===== src/rtl/udp_rx_pkg.sv =====
// -----------------------------------------------------------------------------
// udp_rx_pkg
// Shared types and protocol constants for the UDP/IPv4 receive parser.
//   state_t    : parser FSM states
//   constants  : preamble/SFD bytes, EtherType, IP protocol, header lengths
//   ones_add   : 16-bit ones'-complement addition (end-around carry)
// -----------------------------------------------------------------------------
package udp_rx_pkg;

    typedef enum logic [2:0] {
        IDLE,
        PREAMBLE,
        ETH_HEAD,
        IP_HEAD,
        UDP_HEAD,
        DATA,
        DROP
    } state_t;

    localparam logic [7:0]  PREAMBLE_BYTE = 8'h55;
    localparam logic [7:0]  SFD_BYTE      = 8'hD5;
    localparam logic [15:0] ETH_TYPE_IPV4 = 16'h0800;
    localparam logic [7:0]  IP_PROTO_UDP  = 8'd17;
    localparam int          ETH_HEAD_LEN  = 14;
    localparam int          UDP_HEAD_LEN  = 8;
    localparam int          PREAMBLE_LEN  = 7;

    // The folded sum never carries a second time: when the carry is set the
    // low 16 bits are at most 16'hFFFE.
    function automatic logic [15:0] ones_add(input logic [15:0] a, input logic [15:0] b);
        logic [16:0] s;
        s = {1'b0, a} + {1'b0, b};
        return s[15:0] + {15'd0, s[16]};
    endfunction

endpackage


===== src/rtl/rx_byte_assembler.sv =====
// -----------------------------------------------------------------------------
// rx_byte_assembler
// Turns the MAC receive beat stream into bytes.
//   IN_W = 4 : nibbles paired low-then-high, byte_valid on the high nibble
//   IN_W = 8 : beats pass straight through
// byte_data/byte_valid are combinational so the parser registers its outputs
// exactly one cycle after the completing beat.
// Ports:
//   clk, rst_n          clock, asynchronous active-low reset
//   rxdv, rx_data       receive data valid and beat
//   byte_data           assembled byte
//   byte_valid          byte_data holds a complete byte this cycle
// -----------------------------------------------------------------------------
module rx_byte_assembler #(
    parameter int IN_W = 4
) (
    input  logic            clk,
    input  logic            rst_n,
    input  logic            rxdv,
    input  logic [IN_W-1:0] rx_data,
    output logic [7:0]      byte_data,
    output logic            byte_valid
);

    generate
        if (IN_W == 8) begin : g_byte
            assign byte_data  = rx_data;
            assign byte_valid = rxdv;
        end else begin : g_nibble
            logic       phase;
            logic [3:0] lo_nib;

            // phase restarts on every rxdv-low gap so a frame always begins
            // with its low nibble
            always_ff @(posedge clk or negedge rst_n) begin
                if (!rst_n) begin
                    phase  <= 1'b0;
                    lo_nib <= 4'd0;
                end else if (!rxdv) begin
                    phase  <= 1'b0;
                end else begin
                    phase <= ~phase;
                    if (!phase) begin
                        lo_nib <= rx_data;
                    end
                end
            end

            assign byte_data  = {rx_data, lo_nib};
            assign byte_valid = rxdv & phase;
        end
    endgenerate

endmodule


===== src/rtl/udp_rx_parser.sv =====
// -----------------------------------------------------------------------------
// udp_rx_parser
// Receive-side UDP/IPv4 frame parser. Checks preamble/SFD, Ethernet, IPv4 and
// UDP headers and delivers the UDP payload as big-endian OUT_W-bit words.
// Ports:
//   sys_clk, sys_rst_n   clock, asynchronous active-low reset
//   eth_rxdv, eth_rx_data  MAC receive stream (IN_W-bit beats)
//   rec_data_en          one-cycle strobe, rec_data valid
//   rec_data             payload word, first byte in the MSBs
//   rec_end              strobe with the frame's last rec_data_en
//   rec_data_num         payload byte count, updated with rec_end
//   rec_src_ip           sender IP, updated with rec_end
//   rec_src_port         sender UDP port, updated with rec_end
//   rec_err              strobe: rxdv lost while payload was arriving
// -----------------------------------------------------------------------------
module udp_rx_parser
    import udp_rx_pkg::*;
#(
    parameter int          IN_W            = 4,
    parameter int          OUT_W           = 32,
    parameter logic [47:0] BOARD_MAC       = 48'h12_34_56_78_9A_BC,
    parameter logic [31:0] BOARD_IP        = {8'd169, 8'd254, 8'd1, 8'd23},
    parameter logic [15:0] BOARD_PORT      = 16'd1234,
    parameter bit          PORT_FILTER_EN  = 1'b1,
    parameter bit          ENABLE_CHECKSUM = 1'b0
) (
    input  logic             sys_clk,
    input  logic             sys_rst_n,
    input  logic             eth_rxdv,
    input  logic [IN_W-1:0]  eth_rx_data,
    output logic             rec_data_en,
    output logic [OUT_W-1:0] rec_data,
    output logic             rec_end,
    output logic [15:0]      rec_data_num,
    output logic [31:0]      rec_src_ip,
    output logic [15:0]      rec_src_port,
    output logic             rec_err
);

    localparam int BPW = OUT_W / 8;

    logic [7:0]       byte_data;
    logic             byte_valid;
    state_t           state, state_n;
    logic [15:0]      cnt;
    logic [7:0]       prev_byte;
    logic [47:0]      mac;
    logic [3:0]       ihl;
    logic [15:0]      total_len;
    logic [7:0]       proto;
    logic [31:0]      src_ip, dst_ip;
    logic [15:0]      csum;
    logic [15:0]      src_port, dst_port, udp_len, payload_len, pcnt;
    logic [2:0]       bcnt;
    logic [OUT_W-1:0] word_sr;

    logic             emit, emit_end, abort, zero_len;

    rx_byte_assembler #(.IN_W(IN_W)) u_byte_asm (
        .clk        (sys_clk),
        .rst_n      (sys_rst_n),
        .rxdv       (eth_rxdv),
        .rx_data    (eth_rx_data),
        .byte_data  (byte_data),
        .byte_valid (byte_valid)
    );

    // Header field helpers: each 16-bit field completes on its odd byte as
    // {previous byte, current byte}.
    logic [15:0]      pair, hdr_bytes, csum_n, pcnt_n;
    logic [31:0]      dst_ip_n;
    logic             ip_last, mac_ok, ip_ok, port_ok, data_last, word_full;
    logic [OUT_W-1:0] word_n, justified;
    logic [5:0]       shamt;

    assign pair      = {prev_byte, byte_data};
    assign hdr_bytes = {10'd0, ihl, 2'b00};
    assign ip_last   = (cnt == hdr_bytes - 16'd1);
    assign csum_n    = cnt[0] ? ones_add(csum, pair) : csum;
    assign dst_ip_n  = (cnt >= 16'd16 && cnt <= 16'd19) ? {dst_ip[23:0], byte_data} : dst_ip;
    assign mac_ok    = (mac == BOARD_MAC) || (mac == 48'hFFFF_FFFF_FFFF);
    assign ip_ok     = (proto == IP_PROTO_UDP) && (dst_ip_n == BOARD_IP)
                    && (!ENABLE_CHECKSUM || csum_n == 16'hFFFF)
                    && (total_len >= hdr_bytes + 16'(UDP_HEAD_LEN));
    assign port_ok   = !PORT_FILTER_EN || (dst_port == BOARD_PORT);

    assign pcnt_n    = pcnt + 16'd1;
    assign data_last = (pcnt_n == payload_len);
    assign word_full = (bcnt == 3'(BPW - 1));
    assign word_n    = (word_sr << 8) | OUT_W'(byte_data);
    // a short final word is left-justified; a full word shifts by zero
    assign shamt     = {3'(BPW - 1) - bcnt, 3'b000};
    assign justified = word_n << shamt;

    always_ff @(posedge sys_clk or negedge sys_rst_n) begin
        if (!sys_rst_n) begin
            state <= IDLE;
        end else begin
            state <= state_n;
        end
    end

    always_comb begin
        state_n  = state;
        emit     = 1'b0;
        emit_end = 1'b0;
        abort    = 1'b0;
        zero_len = 1'b0;
        if (!eth_rxdv) begin
            state_n = IDLE;
            abort   = (state == DATA);
        end else if (byte_valid) begin
            case (state)
                IDLE: begin
                    state_n = (byte_data == PREAMBLE_BYTE) ? PREAMBLE : DROP;
                end
                PREAMBLE: begin
                    // the first 0x55 was consumed in IDLE
                    if (cnt < 16'(PREAMBLE_LEN - 1)) begin
                        if (byte_data != PREAMBLE_BYTE) state_n = DROP;
                    end else begin
                        state_n = (byte_data == SFD_BYTE) ? ETH_HEAD : DROP;
                    end
                end
                ETH_HEAD: begin
                    if (cnt == 16'(ETH_HEAD_LEN - 1)) begin
                        state_n = (mac_ok && pair == ETH_TYPE_IPV4) ? IP_HEAD : DROP;
                    end
                end
                IP_HEAD: begin
                    if (cnt == 16'd0) begin
                        if (byte_data[7:4] != 4'd4 || byte_data[3:0] < 4'd5) state_n = DROP;
                    end else if (ip_last) begin
                        state_n = ip_ok ? UDP_HEAD : DROP;
                    end
                end
                UDP_HEAD: begin
                    if (cnt == 16'(UDP_HEAD_LEN - 1)) begin
                        if (!port_ok || udp_len < 16'(UDP_HEAD_LEN)) begin
                            state_n = DROP;
                        end else if (udp_len == 16'(UDP_HEAD_LEN)) begin
                            emit     = 1'b1;
                            emit_end = 1'b1;
                            zero_len = 1'b1;
                            state_n  = DROP;
                        end else begin
                            state_n = DATA;
                        end
                    end
                end
                DATA: begin
                    emit     = word_full || data_last;
                    emit_end = data_last;
                    if (data_last) state_n = DROP;
                end
                default: state_n = DROP;
            endcase
        end
    end

    always_ff @(posedge sys_clk or negedge sys_rst_n) begin
        if (!sys_rst_n) begin
            cnt          <= '0;
            prev_byte    <= '0;
            mac          <= '0;
            ihl          <= '0;
            total_len    <= '0;
            proto        <= '0;
            src_ip       <= '0;
            dst_ip       <= '0;
            csum         <= '0;
            src_port     <= '0;
            dst_port     <= '0;
            udp_len      <= '0;
            payload_len  <= '0;
            pcnt         <= '0;
            bcnt         <= '0;
            word_sr      <= '0;
            rec_data_en  <= 1'b0;
            rec_end      <= 1'b0;
            rec_err      <= 1'b0;
            rec_data     <= '0;
            rec_data_num <= '0;
            rec_src_ip   <= '0;
            rec_src_port <= '0;
        end else begin
            rec_data_en <= emit;
            rec_end     <= emit_end;
            rec_err     <= abort;

            // cnt is the byte index within the current header section
            if (state_n != state) begin
                cnt <= '0;
            end else if (byte_valid) begin
                cnt <= cnt + 16'd1;
            end

            if (byte_valid) begin
                prev_byte <= byte_data;
                case (state)
                    ETH_HEAD: begin
                        if (cnt < 16'd6) mac <= {mac[39:0], byte_data};
                    end
                    IP_HEAD: begin
                        csum   <= (cnt == 16'd0) ? 16'd0 : csum_n;
                        dst_ip <= dst_ip_n;
                        if (cnt == 16'd0) ihl       <= byte_data[3:0];
                        if (cnt == 16'd3) total_len <= pair;
                        if (cnt == 16'd9) proto     <= byte_data;
                        if (cnt >= 16'd12 && cnt <= 16'd15) src_ip <= {src_ip[23:0], byte_data};
                    end
                    UDP_HEAD: begin
                        if (cnt == 16'd1) src_port <= pair;
                        if (cnt == 16'd3) dst_port <= pair;
                        if (cnt == 16'd5) udp_len  <= pair;
                        if (cnt == 16'd7) begin
                            payload_len <= udp_len - 16'(UDP_HEAD_LEN);
                            pcnt        <= '0;
                            bcnt        <= '0;
                            word_sr     <= '0;
                        end
                    end
                    DATA: begin
                        pcnt <= pcnt_n;
                        if (emit) begin
                            word_sr <= '0;
                            bcnt    <= '0;
                        end else begin
                            word_sr <= word_n;
                            bcnt    <= bcnt + 3'd1;
                        end
                    end
                    default: ;
                endcase
            end

            // output registers
            if (emit) begin
                rec_data <= zero_len ? '0 : justified;
            end
            if (emit_end) begin
                rec_data_num <= zero_len ? 16'd0 : payload_len;
                rec_src_ip   <= src_ip;
                rec_src_port <= src_port;
            end
        end
    end

endmodule


===== config.mk =====
export PLATFORM = asap7
export DESIGN_NAME = udp_rx_parser
export DESIGN_NICKNAME = d
export VERILOG_FILES = /design/src/rtl/udp_rx_pkg.sv /design/src/rtl/rx_byte_assembler.sv /design/src/rtl/udp_rx_parser.sv
export SDC_FILE = /design/constraint.sdc
export NUM_CORES = 1
export LEC_CHECK = 0
export BUFFER_PORTS_ARGS = -buffer_cell BUFx2_ASAP7_75t_R
export CORE_UTILIZATION = 45
export CORNER = TC
export CTS_BUF_LIST = BUFx16f_ASAP7_75t_R
export DETAILED_ROUTE_END_ITERATION = 12
export GPL_TIMING_DRIVEN = 0
export PLACE_DENSITY_LB_ADDON = 0.12
export SETUP_SLACK_MARGIN = 15.0
export SYNTH_ARGS = -nofsm -noshare
export SYNTH_HDL_FRONTEND = slang
export SYNTH_SLANG_ARGS = --single-unit

===== constraint.sdc =====
# times in ps, capacitances in fF
create_clock -name sys_clk -period 495 [get_ports sys_clk]
set_clock_uncertainty 10 [all_clocks]
set_input_delay 123.75 -clock sys_clk [delete_from_list [all_inputs] [get_ports sys_clk]]
set_output_delay 123.75 -clock sys_clk [all_outputs]
set_load 5 [all_outputs]

===== asap7_excerpts/config.mk =====
# Excerpt of asap7/config.mk
# A value set with ?= is a default, which the design's own settings replace.
export DONT_USE_CELLS          = *x1p*_ASAP7* *xp*_ASAP7*
export DONT_USE_CELLS          += SDF* ICG*
export IO_PLACER_H             ?= M4
export IO_PLACER_V             ?= M5
export MIN_ROUTING_LAYER       ?= M2
export MIN_CLK_ROUTING_LAYER   ?= M4
export MAX_ROUTING_LAYER       ?= M7

===== asap7_excerpts/tech.lef =====
# Excerpt of asap7/lef/asap7_tech_1x_201209.lef
LAYER M1
  TYPE ROUTING ;
  DIRECTION VERTICAL ;
  PITCH 0.036 ;
  WIDTH 0.018 ;
END M1
LAYER M2
  TYPE ROUTING ;
  DIRECTION HORIZONTAL ;
  WIDTH 0.018 ;
  PITCH 0.045 0.036 ;
END M2
LAYER M3
  TYPE ROUTING ;
  DIRECTION VERTICAL ;
  PITCH 0.036 ;
  WIDTH 0.018 ;
END M3
LAYER M4
  TYPE ROUTING ;
  DIRECTION HORIZONTAL ;
  PITCH 0.048 ;
  WIDTH 0.024 ;
END M4
LAYER M5
  TYPE ROUTING ;
  DIRECTION VERTICAL ;
  PITCH 0.048 ;
  WIDTH 0.024 ;
END M5
LAYER M6
  TYPE ROUTING ;
  DIRECTION HORIZONTAL ;
  PITCH 0.064 ;
  WIDTH 0.032 ;
END M6
LAYER M7
  TYPE ROUTING ;
  DIRECTION VERTICAL ;
  PITCH 0.064 ;
  WIDTH 0.032 ;
  TYPE ROUTING ;
  DIRECTION VERTICAL ;
END M7
# Excerpt of asap7/lef/asap7sc7p5t_28_R_1x_220121a.lef
SITE asap7sc7p5t
  CLASS CORE ;
  SIZE 0.054 BY 0.270 ;
END asap7sc7p5t

===== asap7_excerpts/setRC.tcl =====
# Excerpt of asap7/setRC.tcl
# Resistance in kohm and capacitance in fF, per um of wire. Final timing uses extracted values instead.
set_layer_rc -layer M2 -resistance 4.62311E-02 -capacitance 1.84542E-01
set_layer_rc -layer M3 -resistance 3.63251E-02 -capacitance 1.53955E-01
set_layer_rc -layer M4 -resistance 2.03083E-02 -capacitance 1.89434E-01
set_layer_rc -layer M5 -resistance 1.93005E-02 -capacitance 1.71593E-01
set_layer_rc -layer M6 -resistance 1.18619E-02 -capacitance 1.76146E-01
set_layer_rc -layer M7 -resistance 1.25311E-02 -capacitance 1.47030E-01
set_wire_rc -signal -resistance 3.23151E-02 -capacitance 1.73323E-01
set_wire_rc -clock -resistance 5.13971E-02 -capacitance 1.44549E-01

===== asap7_excerpts/cells.lib =====
/* Parts of the Liberty data used for synthesis and timing (excerpt, values as in the source).
   Cells: for some kinds of gate, the type with the most total area after synthesis. Some cells of
   the worst setup path after synthesis are included. Delay tables are given for some arcs of that
   path. Further tables are examples, with their first few index points only. Units and nominal
   conditions, the same in each file, are given once. Everything else is left out. */
/* asap7/lib/NLDM/asap7sc7p5t_AO_RVT_TT_nldm_211120.lib.gz */
library (asap7sc7p5t_AO_RVT_TT_nldm_211120) {
  delay_model : table_lookup;
  capacitive_load_unit (1,ff);
  leakage_power_unit : "1pW";
  time_unit : "1ps";
  voltage_unit : "1V";
  input_threshold_pct_fall : 50;
  input_threshold_pct_rise : 50;
  nom_temperature : 25;
  nom_voltage : 0.7;
  output_threshold_pct_fall : 50;
  output_threshold_pct_rise : 50;
  slew_lower_threshold_pct_fall : 10;
  slew_lower_threshold_pct_rise : 10;
  slew_upper_threshold_pct_fall : 90;
  slew_upper_threshold_pct_rise : 90;
  operating_conditions (PVT_0P7V_25C) {
    process : 1;
    temperature : 25;
    voltage : 0.7;
  }
  power_lut_template (power_template_7x7_x1) {
    variable_1 : input_transition_time;
    variable_2 : total_output_net_capacitance;
  }
  cell (AOI21x1_ASAP7_75t_R) {
    area : 0.11664;
    leakage_power () {
      value : 126.959;
    }
    pin (Y) {
      direction : output;
      function : "(!A1 * !B) + (!A2 * !B)";
      internal_power () {
        related_pin : "B";
        when : "(!A1 * !A2)";
        rise_power (power_template_7x7_x1) {
          index_1 ("5, 10");
          index_2 ("0.36, 0.72, 1.44");
          values ( \
            "0.253657, 0.257604, 0.26242", \
            "0.247912, 0.252821, 0.257262" \
          );
        }
      }
    }
    pin (A1) {
      direction : input;
      capacitance : 1.11252;
    }
    pin (A2) {
      direction : input;
      capacitance : 0.963289;
    }
    pin (B) {
      direction : input;
      capacitance : 1.13437;
    }
  }
}
/* asap7/lib/NLDM/asap7sc7p5t_INVBUF_RVT_TT_nldm_220122.lib.gz */
library (asap7sc7p5t_INVBUF_RVT_TT_nldm_211120) {
  lu_table_template (delay_template_7x7_x1) {
    variable_1 : input_net_transition;
    variable_2 : total_output_net_capacitance;
  }
  cell (BUFx3_ASAP7_75t_R) {
    area : 0.08748;
    pin (Y) {
      direction : output;
      function : "A";
      timing () {
        related_pin : "A";
        timing_sense : positive_unate;
        timing_type : combinational;
        cell_rise (delay_template_7x7_x1) {
          index_1 ("5, 10, 20, 40, 80, 160, 320");
          index_2 ("1.44, 2.88, 5.76, 11.52, 23.04, 46.08, 92.16");
          values ( \
            "15.3359, 17.743, 21.9643, 29.8402, 45.2127, 75.7325, 136.685", \
            "17.108, 19.5031, 23.7218, 31.6066, 46.9681, 77.5072, 138.462", \
            "20.3993, 22.7706, 26.961, 34.7612, 50.1283, 80.6707, 141.619", \
            "25.6271, 28.069, 32.3295, 40.228, 55.5787, 85.9752, 146.954", \
            "32.6833, 35.2581, 39.5581, 47.4627, 62.842, 93.3083, 154.336", \
            "41.9449, 44.8229, 49.3642, 57.2867, 72.6131, 103.187, 164.469", \
            "53.6869, 56.99, 62.0785, 70.2437, 85.4655, 115.86, 176.886" \
          );
        }
      }
    }
    pin (A) {
      direction : input;
      capacitance : 0.62959;
    }
  }
}
/* asap7/lib/NLDM/asap7sc7p5t_OA_RVT_TT_nldm_211120.lib.gz */
library (asap7sc7p5t_OA_RVT_TT_nldm_211120) {
  cell (OA21x2_ASAP7_75t_R) {
    area : 0.10206;
    leakage_power () {
      value : 177.822;
    }
    pin (Y) {
      direction : output;
      function : "(A1 * B) + (A2 * B)";
    }
    pin (A1) {
      direction : input;
      capacitance : 0.554684;
    }
    pin (A2) {
      direction : input;
      capacitance : 0.584891;
    }
    pin (B) {
      direction : input;
      capacitance : 0.572654;
    }
  }
}
/* asap7/lib/NLDM/asap7sc7p5t_SEQ_RVT_TT_nldm_220123.lib */
library (asap7sc7p5t_SEQ_RVT_TT_nldm_220123) {
  power_lut_template (passive_power_template_7x1) {
    variable_1 : input_transition_time;
  }
  cell (DFFASRHQNx1_ASAP7_75t_R) {
    area : 0.37908;
    leakage_power () {
      value : 288.555;
    }
    pin (QN) {
      direction : output;
      function : "IQN";
    }
    pin (CLK) {
      direction : input;
      capacitance : 0.462899;
      internal_power () {
        when : "(!D * !RESETN * !SETN * !QN)";
        rise_power (passive_power_template_7x1) {
          index_1 ("5, 10, 20");
          values ( \
            "0.267014, 0.264108, 0.259228" \
          );
        }
      }
    }
    pin (D) {
      direction : input;
      capacitance : 0.561679;
    }
    pin (RESETN) {
      direction : input;
      capacitance : 0.73979;
    }
    pin (SETN) {
      direction : input;
      capacitance : 1.07945;
    }
    ff (IQN,IQNN) {
      clear : "!SETN";
      clocked_on : "CLK";
      next_state : "!D";
      preset : "!RESETN";
    }
  }
}
/* asap7/lib/NLDM/asap7sc7p5t_SIMPLE_RVT_TT_nldm_211120.lib.gz */
library (asap7sc7p5t_SIMPLE_RVT_TT_nldm_211120) {
  lu_table_template (delay_template_7x7_x1) {
    variable_1 : input_net_transition;
    variable_2 : total_output_net_capacitance;
  }
  cell (AND2x2_ASAP7_75t_R) {
    area : 0.08748;
    leakage_power () {
      value : 149.786;
    }
    pin (Y) {
      direction : output;
      function : "(A * B)";
    }
    pin (A) {
      direction : input;
      capacitance : 0.483326;
    }
    pin (B) {
      direction : input;
      capacitance : 0.526322;
    }
  }
  cell (AND2x4_ASAP7_75t_R) {
    area : 0.1458;
    pin (Y) {
      direction : output;
      function : "(A * B)";
      timing () {
        related_pin : "A";
        timing_sense : positive_unate;
        timing_type : combinational;
        cell_fall (delay_template_7x7_x1) {
          index_1 ("5, 10, 20, 40, 80, 160, 320");
          index_2 ("2.88, 5.76, 11.52, 23.04, 46.08, 92.16, 184.32");
          values ( \
            "19.2919, 22.3736, 27.6542, 37.3684, 56.2823, 93.8755, 168.938", \
            "21.0385, 24.1266, 29.4089, 39.1253, 58.0468, 95.6436, 170.705", \
            "24.7494, 27.8549, 33.1097, 42.8362, 61.7515, 99.3478, 174.413", \
            "31.4456, 34.5488, 39.899, 49.642, 68.5522, 106.17, 181.228", \
            "40.9609, 44.3947, 49.9435, 59.8441, 78.7816, 116.308, 191.364", \
            "54.641, 58.378, 64.2611, 74.2872, 93.2623, 130.94, 205.854", \
            "73.4681, 77.7705, 84.2527, 94.7185, 113.777, 151.309, 226.454" \
          );
        }
      }
    }
    pin (A) {
      direction : input;
      capacitance : 1.02282;
    }
    pin (B) {
      direction : input;
      capacitance : 0.986417;
    }
  }
}

# Yosys cells after proc, flatten, opt, wreduce, memory -nomap -nowiden
# Index checks and enable logic that the tools add are counted.
# word_totals
word_cells,141
register_bits,378
out_inout_bits,99
in_bits,7
# op_classes
magnitude_cmp,8
n_reduce_logical,26
bitwise_logic,3
n_mux,44
addsub,7
eq_ne,27
shifts,1
# op_table
op,count
two-way mux 16 bit,4
two-way mux 32 bit,2
== test 16 x 4 -> 1 bit (second input constant),3
== test 48 x 45 -> 1 bit (second input constant),1
== test 48 bit (second input constant),1
two-way mux 24 bit,2
case mux 24 bit (2 select lines),1
two-way mux 3 bit,15
adder 16 x 1 -> 16 bit (second input constant),2
== test 16 bit,2
== test 16 x 3 -> 1 bit (second input constant),2
== test 32 bit (second input constant),1
OR 32 x 8 -> 32 bit,1
case mux 16 bit (2 select lines),1
<< shifter 32 x 6 -> 32 bit,1
AND reduction 3 bit,10
case mux 3 bit (6 select lines),1
== test 16 x 1 -> 1 bit (second input constant),1
== test 16 x 11 -> 1 bit (second input constant),1
== test 16 x 12 -> 1 bit (second input constant),1
== test 16 x 2 -> 1 bit (second input constant),1
>= comparator 16 x 4 -> 1 bit (second input constant),1
>= comparator 16 x 5 -> 1 bit (second input constant),1
>= comparator 16 x 7 -> 1 bit,1
other kinds (33),59

# Logic depth before layout (Yosys ltp)
# depth
word_depth,14
depth_mapped,14
mapped_depth_nobuf,10

# Modules after synthesis
# A second synthesis with hierarchy kept.
# unflattened
cells_unflattened,1841
hier_area_um2,278.361
# by_module_without_submodules
mod,area_each_um2,cells_each,seq_area_each_um2,instances
udp_rx_parser,274.891,1815,140.639,1
rx_byte_assembler,3.470,26,1.895,1

# Least setup slack after synthesis
# OpenSTA, ideal clock, no wires.
# synth_timing
path_type,register to register
startpoint,register pcnt[0]
endpoint,register rec_data[14]
path_slack_ps,-10.8
required_ps,458.1
n_path_buf,5
stages_incl_launch_ff,15
setup_ps,26.9
arrival_ps,468.9
synth_period_minus_slack_ps,505.8
path_cell_list,DFFASRHQNx1 BUFx6f OR5x1 BUFx6f NOR3x1 BUFx3 XNOR2x2 OR5x1 OR5x1 OA31x2 AND2x4 BUFx6f BUFx6f OR3x1 OAI21x1
# synth_between
elab_chain_cells,6
# synth_rtl
item,line_no,text
from (decl),udp_rx_parser.sv:53,"logic [15:0] src_port, dst_port, udp_len, payload_len, pcnt;"
from (signal assigned),udp_rx_parser.sv:224,pcnt <= pcnt_n;
adder 16 x 1 -> 16 bit,udp_rx_parser.sv:87,assign pcnt_n = pcnt + 16'd1;
== test 16 bit,udp_rx_parser.sv:88,assign data_last = (pcnt_n == payload_len);
logical OR 1 bit,udp_rx_parser.sv:152,emit = word_full || data_last;
case mux 1 bit (2 select lines),udp_rx_parser.sv:113,case (state)
two-way mux 1 bit,udp_rx_parser.sv:112,end else if (byte_valid) begin
two-way mux 1 bit,udp_rx_parser.sv:109,if (!eth_rxdv) begin
to (signal assigned),udp_rx_parser.sv:239,rec_data <= zero_len ? '0 : justified;
to (decl),udp_rx_parser.sv:32,"output logic [OUT_W-1:0] rec_data,"
# No other way between the ends.
# A chain may end at the register's enable or synchronous reset.

# Worst setup path after layout
# layout_timing
startpoint,register pcnt[0]
endpoint,register rec_data[15]
# The elaborated chain is that of the path after synthesis.

# The excerpt's cells in the synthesized netlist
# synth_cells_by_type
lib_cell,count,total_area_um2
DFFASRHQNx1,376,142.534
AOI21x1,155,18.079
AND2x2,184,16.096
OA21x2,116,11.839
BUFx3,7,0.612
AND2x4,1,0.146
types not in the excerpt (40),1031,93.954
total,1870,283.260

# Worst setup path after synthesis, arc by arc
# OpenSTA, ideal clock, no wires.
# synth_launch
path_type,register to register
launch_clock_arrival_ps,0.0
# synth_arcs
lib_cell,pins,edges,input_slew_ps,fanout,load_fF,arc_delay_ps
DFFASRHQNx1,CLK to QN,rise to fall,0.0,1,1.20,54.5
BUFx6f,A to Y,fall to fall,25.6,9,4.88,24.5
OR5x1,E to Y,fall to fall,10.7,1,1.20,49.7
BUFx6f,A to Y,fall to fall,20.2,6,5.86,23.6
NOR3x1,A to Y,fall to rise,11.5,2,1.03,12.2
BUFx3,A to Y,rise to rise,20.6,10,7.53,29.5
XNOR2x2,A to Y,rise to fall,26.2,1,0.51,37.6
OR5x1,E to Y,fall to fall,8.9,1,0.51,44.9
OR5x1,E to Y,fall to fall,14.5,2,1.44,51.9
OA31x2,A2 to Y,fall to fall,21.6,7,4.21,34.2
AND2x4,A to Y,fall to fall,22.6,2,2.97,25.7
BUFx6f,A to Y,fall to fall,10.1,10,7.94,21.4
BUFx6f,A to Y,fall to fall,13.7,10,5.30,20.9
OR3x1,A to Y,fall to fall,10.8,1,1.25,29.7
OAI21x1,B to Y,fall to rise,15.7,1,0.56,8.6
# synth_path_end
arrival_ps,468.9
required_ps,458.1
path_slack_ps,-10.8

==> key figures <==
Die
  – Initial Util: between 40% and 50%
  – IO Count: 106
  – Die area: roughly 730 sq um
  – CORE AREA: approximately 620 sq um
  – Row count: around 90
  – Die Wd: around 27 microns
  – Die Y: ~27 microns

Clocking
  – Root buffer cell: BUFx16f
  – Clock sinks: ~380
  – CTS tree: done
  – CTS buffer count: 22
  – H-Tree Depth: 1
  – Clk buf depth: 3
  – CTS clk-pin slew, worst paths: slightly below 20 ps
  – Worst-skew pair later-pin latency: 79 ps

Global route
  – Grt M3 use: a little over a fifth
  – Grt peak-use layer: M2
  – Total track usage: roughly a tenth
  – Global Route M4 Usage: about 1.5%
  – Pin count of the biggest net entering global routing: 88
  – Vias in the first global route: around 17,000
  – M2 track demand over resource: around a quarter
  – First-pass GRT wire length: 9860 microns
  – GRT overflow: 0

Synthesis
  – Mapped cell area: 283 sq um
  – Commonest cells post-synth: 376 x DFFASRHQNx1, 194 x INVx1, 184 x AND2x2
  – Post-Syn Instances: 1,870
  – Sequential element share of the synthesized area: 50.3%
  – Post-synth top area share: 50.3%
  – FF+latch count, synth: between 300 and 400
  – Synth async-reset ratio: 100%
  – Synth top area cells: DFFASRHQNx1 50%, AOI21x1 6.4%, AND2x2 5.7%, OA21x2 4.2%, NAND2x1 3.4%
  – Synth cell types: 46
  – Synth area leader: DFFASRHQNx1
  – Top FF cell, synth: DFFASRHQNx1
  – Ys Warns: 1
  – Avg Inst Size Synth: 0.151 sq um
  – Cell with the most instances after synthesis: DFFASRHQNx1

STA
  – Rel. slew slack: approximately 15%
  – Worst slew pin tran: approximately 270 ps
  – Final WS setup: -8.79 ps
  – Period utilisation layout: 102%
  – Final Setup Violations: 78
  – Final hold vios: 0
  – Max Slew Vio Count: 0
  – Final TNS setup: -344 ps
  – Worst hold slack: between 20 and 30 ps
  – Fmax: around 2 GHz
  – Minimum clock period: 504 ps
  – RSZ-0062 raised after global routing: true

Critical path
  – Setup crit start: pcnt[0]
  – Launch point of the worst reg-to-reg path: pcnt[0]
  – R2R depth: 15
  – CP max FO: 6
  – CP Class: reg -> reg
  – Startpoint Class: register
  – Arr. time, crit path: ~550 ps
  – Worst EP required: 538 ps
  – Worst R2R End: rec_data[15]
  – Slack of the worst reg-to-reg path: -9 ps
  – CP Capture Type: register

Run status
  – Failing checks: setup timing
  – Outcome: finished, violations left

Run
  – MaxCap Viol Count: 0

Cells and area
  – Nets: ~2,400
  – Fillers: about 3,300
  – Util after Layout: 53.6%
  – Antenna cells: 0
  – Area Overhead vs Synth: 17.7%
  – Layout cell share with drive strength beyond 1: about a third
  – Non-Filler Instances: around 2,600

Placement
  – Placed insts: around 2,500
  – Final GP Congestion: ~0.58
  – Input/output buffers: about 110
  – DP Wirelength: about 4700 microns

Hold path
  – Worst Hold Class: in -> async

Routing
  – DR WL/cell: 2.46 microns
  – DRT Wirelength: roughly 6500 microns
  – TritonRoute pass-1 iters: 4
  – Vias per cell: around 7.4
  – DR vias: 19,500
  – DRT iter0 DRCs: between 500 and 600
  – Routed Antenna Nets: 0
  – DRC viols: 0

Power
  – Design Power: ~1.9 mW
  – Worst VDD drop: 3.03 mV
  – Cell leakage power: 301 nW
  – Pwr Density: ~5600 mW/mm^2
## routing by layer
layer / share of wire, % / wire length [microns]
M2: 40 / 2570
M5: 1.6 / 106
M6: 0.015 / 1
M4: 8.6 / 554
M7: 0 / 0
M3: 50 / 3220
## layout make-up
type / instances / area, sq um / area share [%]
inverters: 195 / 8.59 / 2.58
tie cells: 376 / 16.4 / 4.93
plain buffers: 124 / 12.0 / 3.61
multi-input cells: 1174 / 124 / 37.3
clock buffers: 23 / 7.38 / 2.21
flip-flops and latches: 376 / 143 / 42.7
well taps: 184 / 5.37 / 1.61
repair buffers: 158 / 15.3 / 4.59
clock inverters: 16 / 1.36 / 0.407
## worst max path at each step
stage                               to  slack (ps)  depth (start not counted)
after floorplan                cnt[14]          12                         13
after global placement     word_sr[16]        -365                          1
after detailed placement  rec_data[15]         -66                         12
after CTS                 rec_data[15]         -13                         14
after global routing      rec_data[15]         -17                         15
final                     rec_data[15]          -9                         15
## worst max-delay path, cell delays in order, from the launching register on
cell	delay [ps]
DFFASRHQNx1	62
BUFx6f	22
OR5x1	41
BUFx6f	25
BUFx12f	21
BUFx4f	17
OAI21x1	13
AOI21x1	16
OR4x1	35
OR5x1	55
OA31x2	38
AND2x4	28
BUFx12f	19
BUFx12f	17
OR3x1	37
OAI21x1	12
## metrics by stage
stage	setup WS (ps)	area (sq um)
floorplan	12.1	300
global placement	-365	313
detailed placement	-65.6	315
CTS	-12.6	329
global route	-16.9	333
finish	-8.79	333
## registers in the layout, indices dropped and copies added, names as in the netlist, 16 cells and up
name,flops
mac,48
dst_ip,32
rec_data,32
rec_src_ip,32
src_ip,32
word_sr,24
cnt,16
dst_port,16
payload_len,16
pcnt,16
rec_data_num,16
rec_src_port,16
src_port,16
udp_len,16
## cells by family (layout without fill, tap and decap cells)
| group | after synthesis | after routing | share of synthesized area, % |
|---|---|---|---|
| xor+xnor | 47 | 47 | 2.68 |
| compound gates | 499 | 499 | 19.4 |
| simple gates | 628 | 628 | 21.0 |
| other cells | 1 | 376 | 0.0154 |
| buf+inv | 319 | 516 | 6.57 |
| flops | 376 | 376 | 50.3 |
## cells in the final DEF (no fill, tap or decap), types with 3 or more instances in the layout
master       netlist  layout
XOR2x2            16      16
AOI21x1          155     155
INVx1            194     194
NOR2x1            51      50
BUFx6f             6      26
BUFx4f             2       5
AND4x1            51      51
TIEHIx1            1     376
NOR3x1             6       5
OAI21x1           31      31
BUFx24             0       5
XNOR2x2           28      28
XNOR2x1            3       3
AO32x1             9       9
OR2x2             31      30
OA21x2           116     116
BUFx2            107     201
AND5x2             0       3
AO21x2            12      13
DFFASRHQNx1      376     376
AO221x1            5       5
BUFx16f            0      23
OA211x2           30      30
BUFx12f            2      12
OR3x1             42      39
OAI22x1           28      28
AO21x1           101     100
AND3x4             9      11
OR5x1             11      11
AND2x4             1      23
INVx4              0       3
BUFx3              7      30
NAND3x1           11      11
AND2x2           184     162
AND3x1            71      69
NAND2x1          109     109
OR4x1             28      28
AND5x1            20      17
OR3x2              0       3
INVx2              0       9
## report_power, final
| part | internal [mW] | switching, mW |
|---|---|---|
| sequential | 0.800 | 0.0627 |
| clock | 0.332 | 0.332 |
| combinational | 0.155 | 0.183 |
| total | 1.29 | 0.577 |
## timing repair
action / 4_1_cts / 5_1_grt
setup buffers: 31 / 7
resized for setup: 58 / 55
hold buffers: 0 / 0
cloned: 6 / 4
pin swaps: 21 / 28
setup endpoints to repair: 141 / 140
No activity file was read; power rests on OpenSTA's default activity.
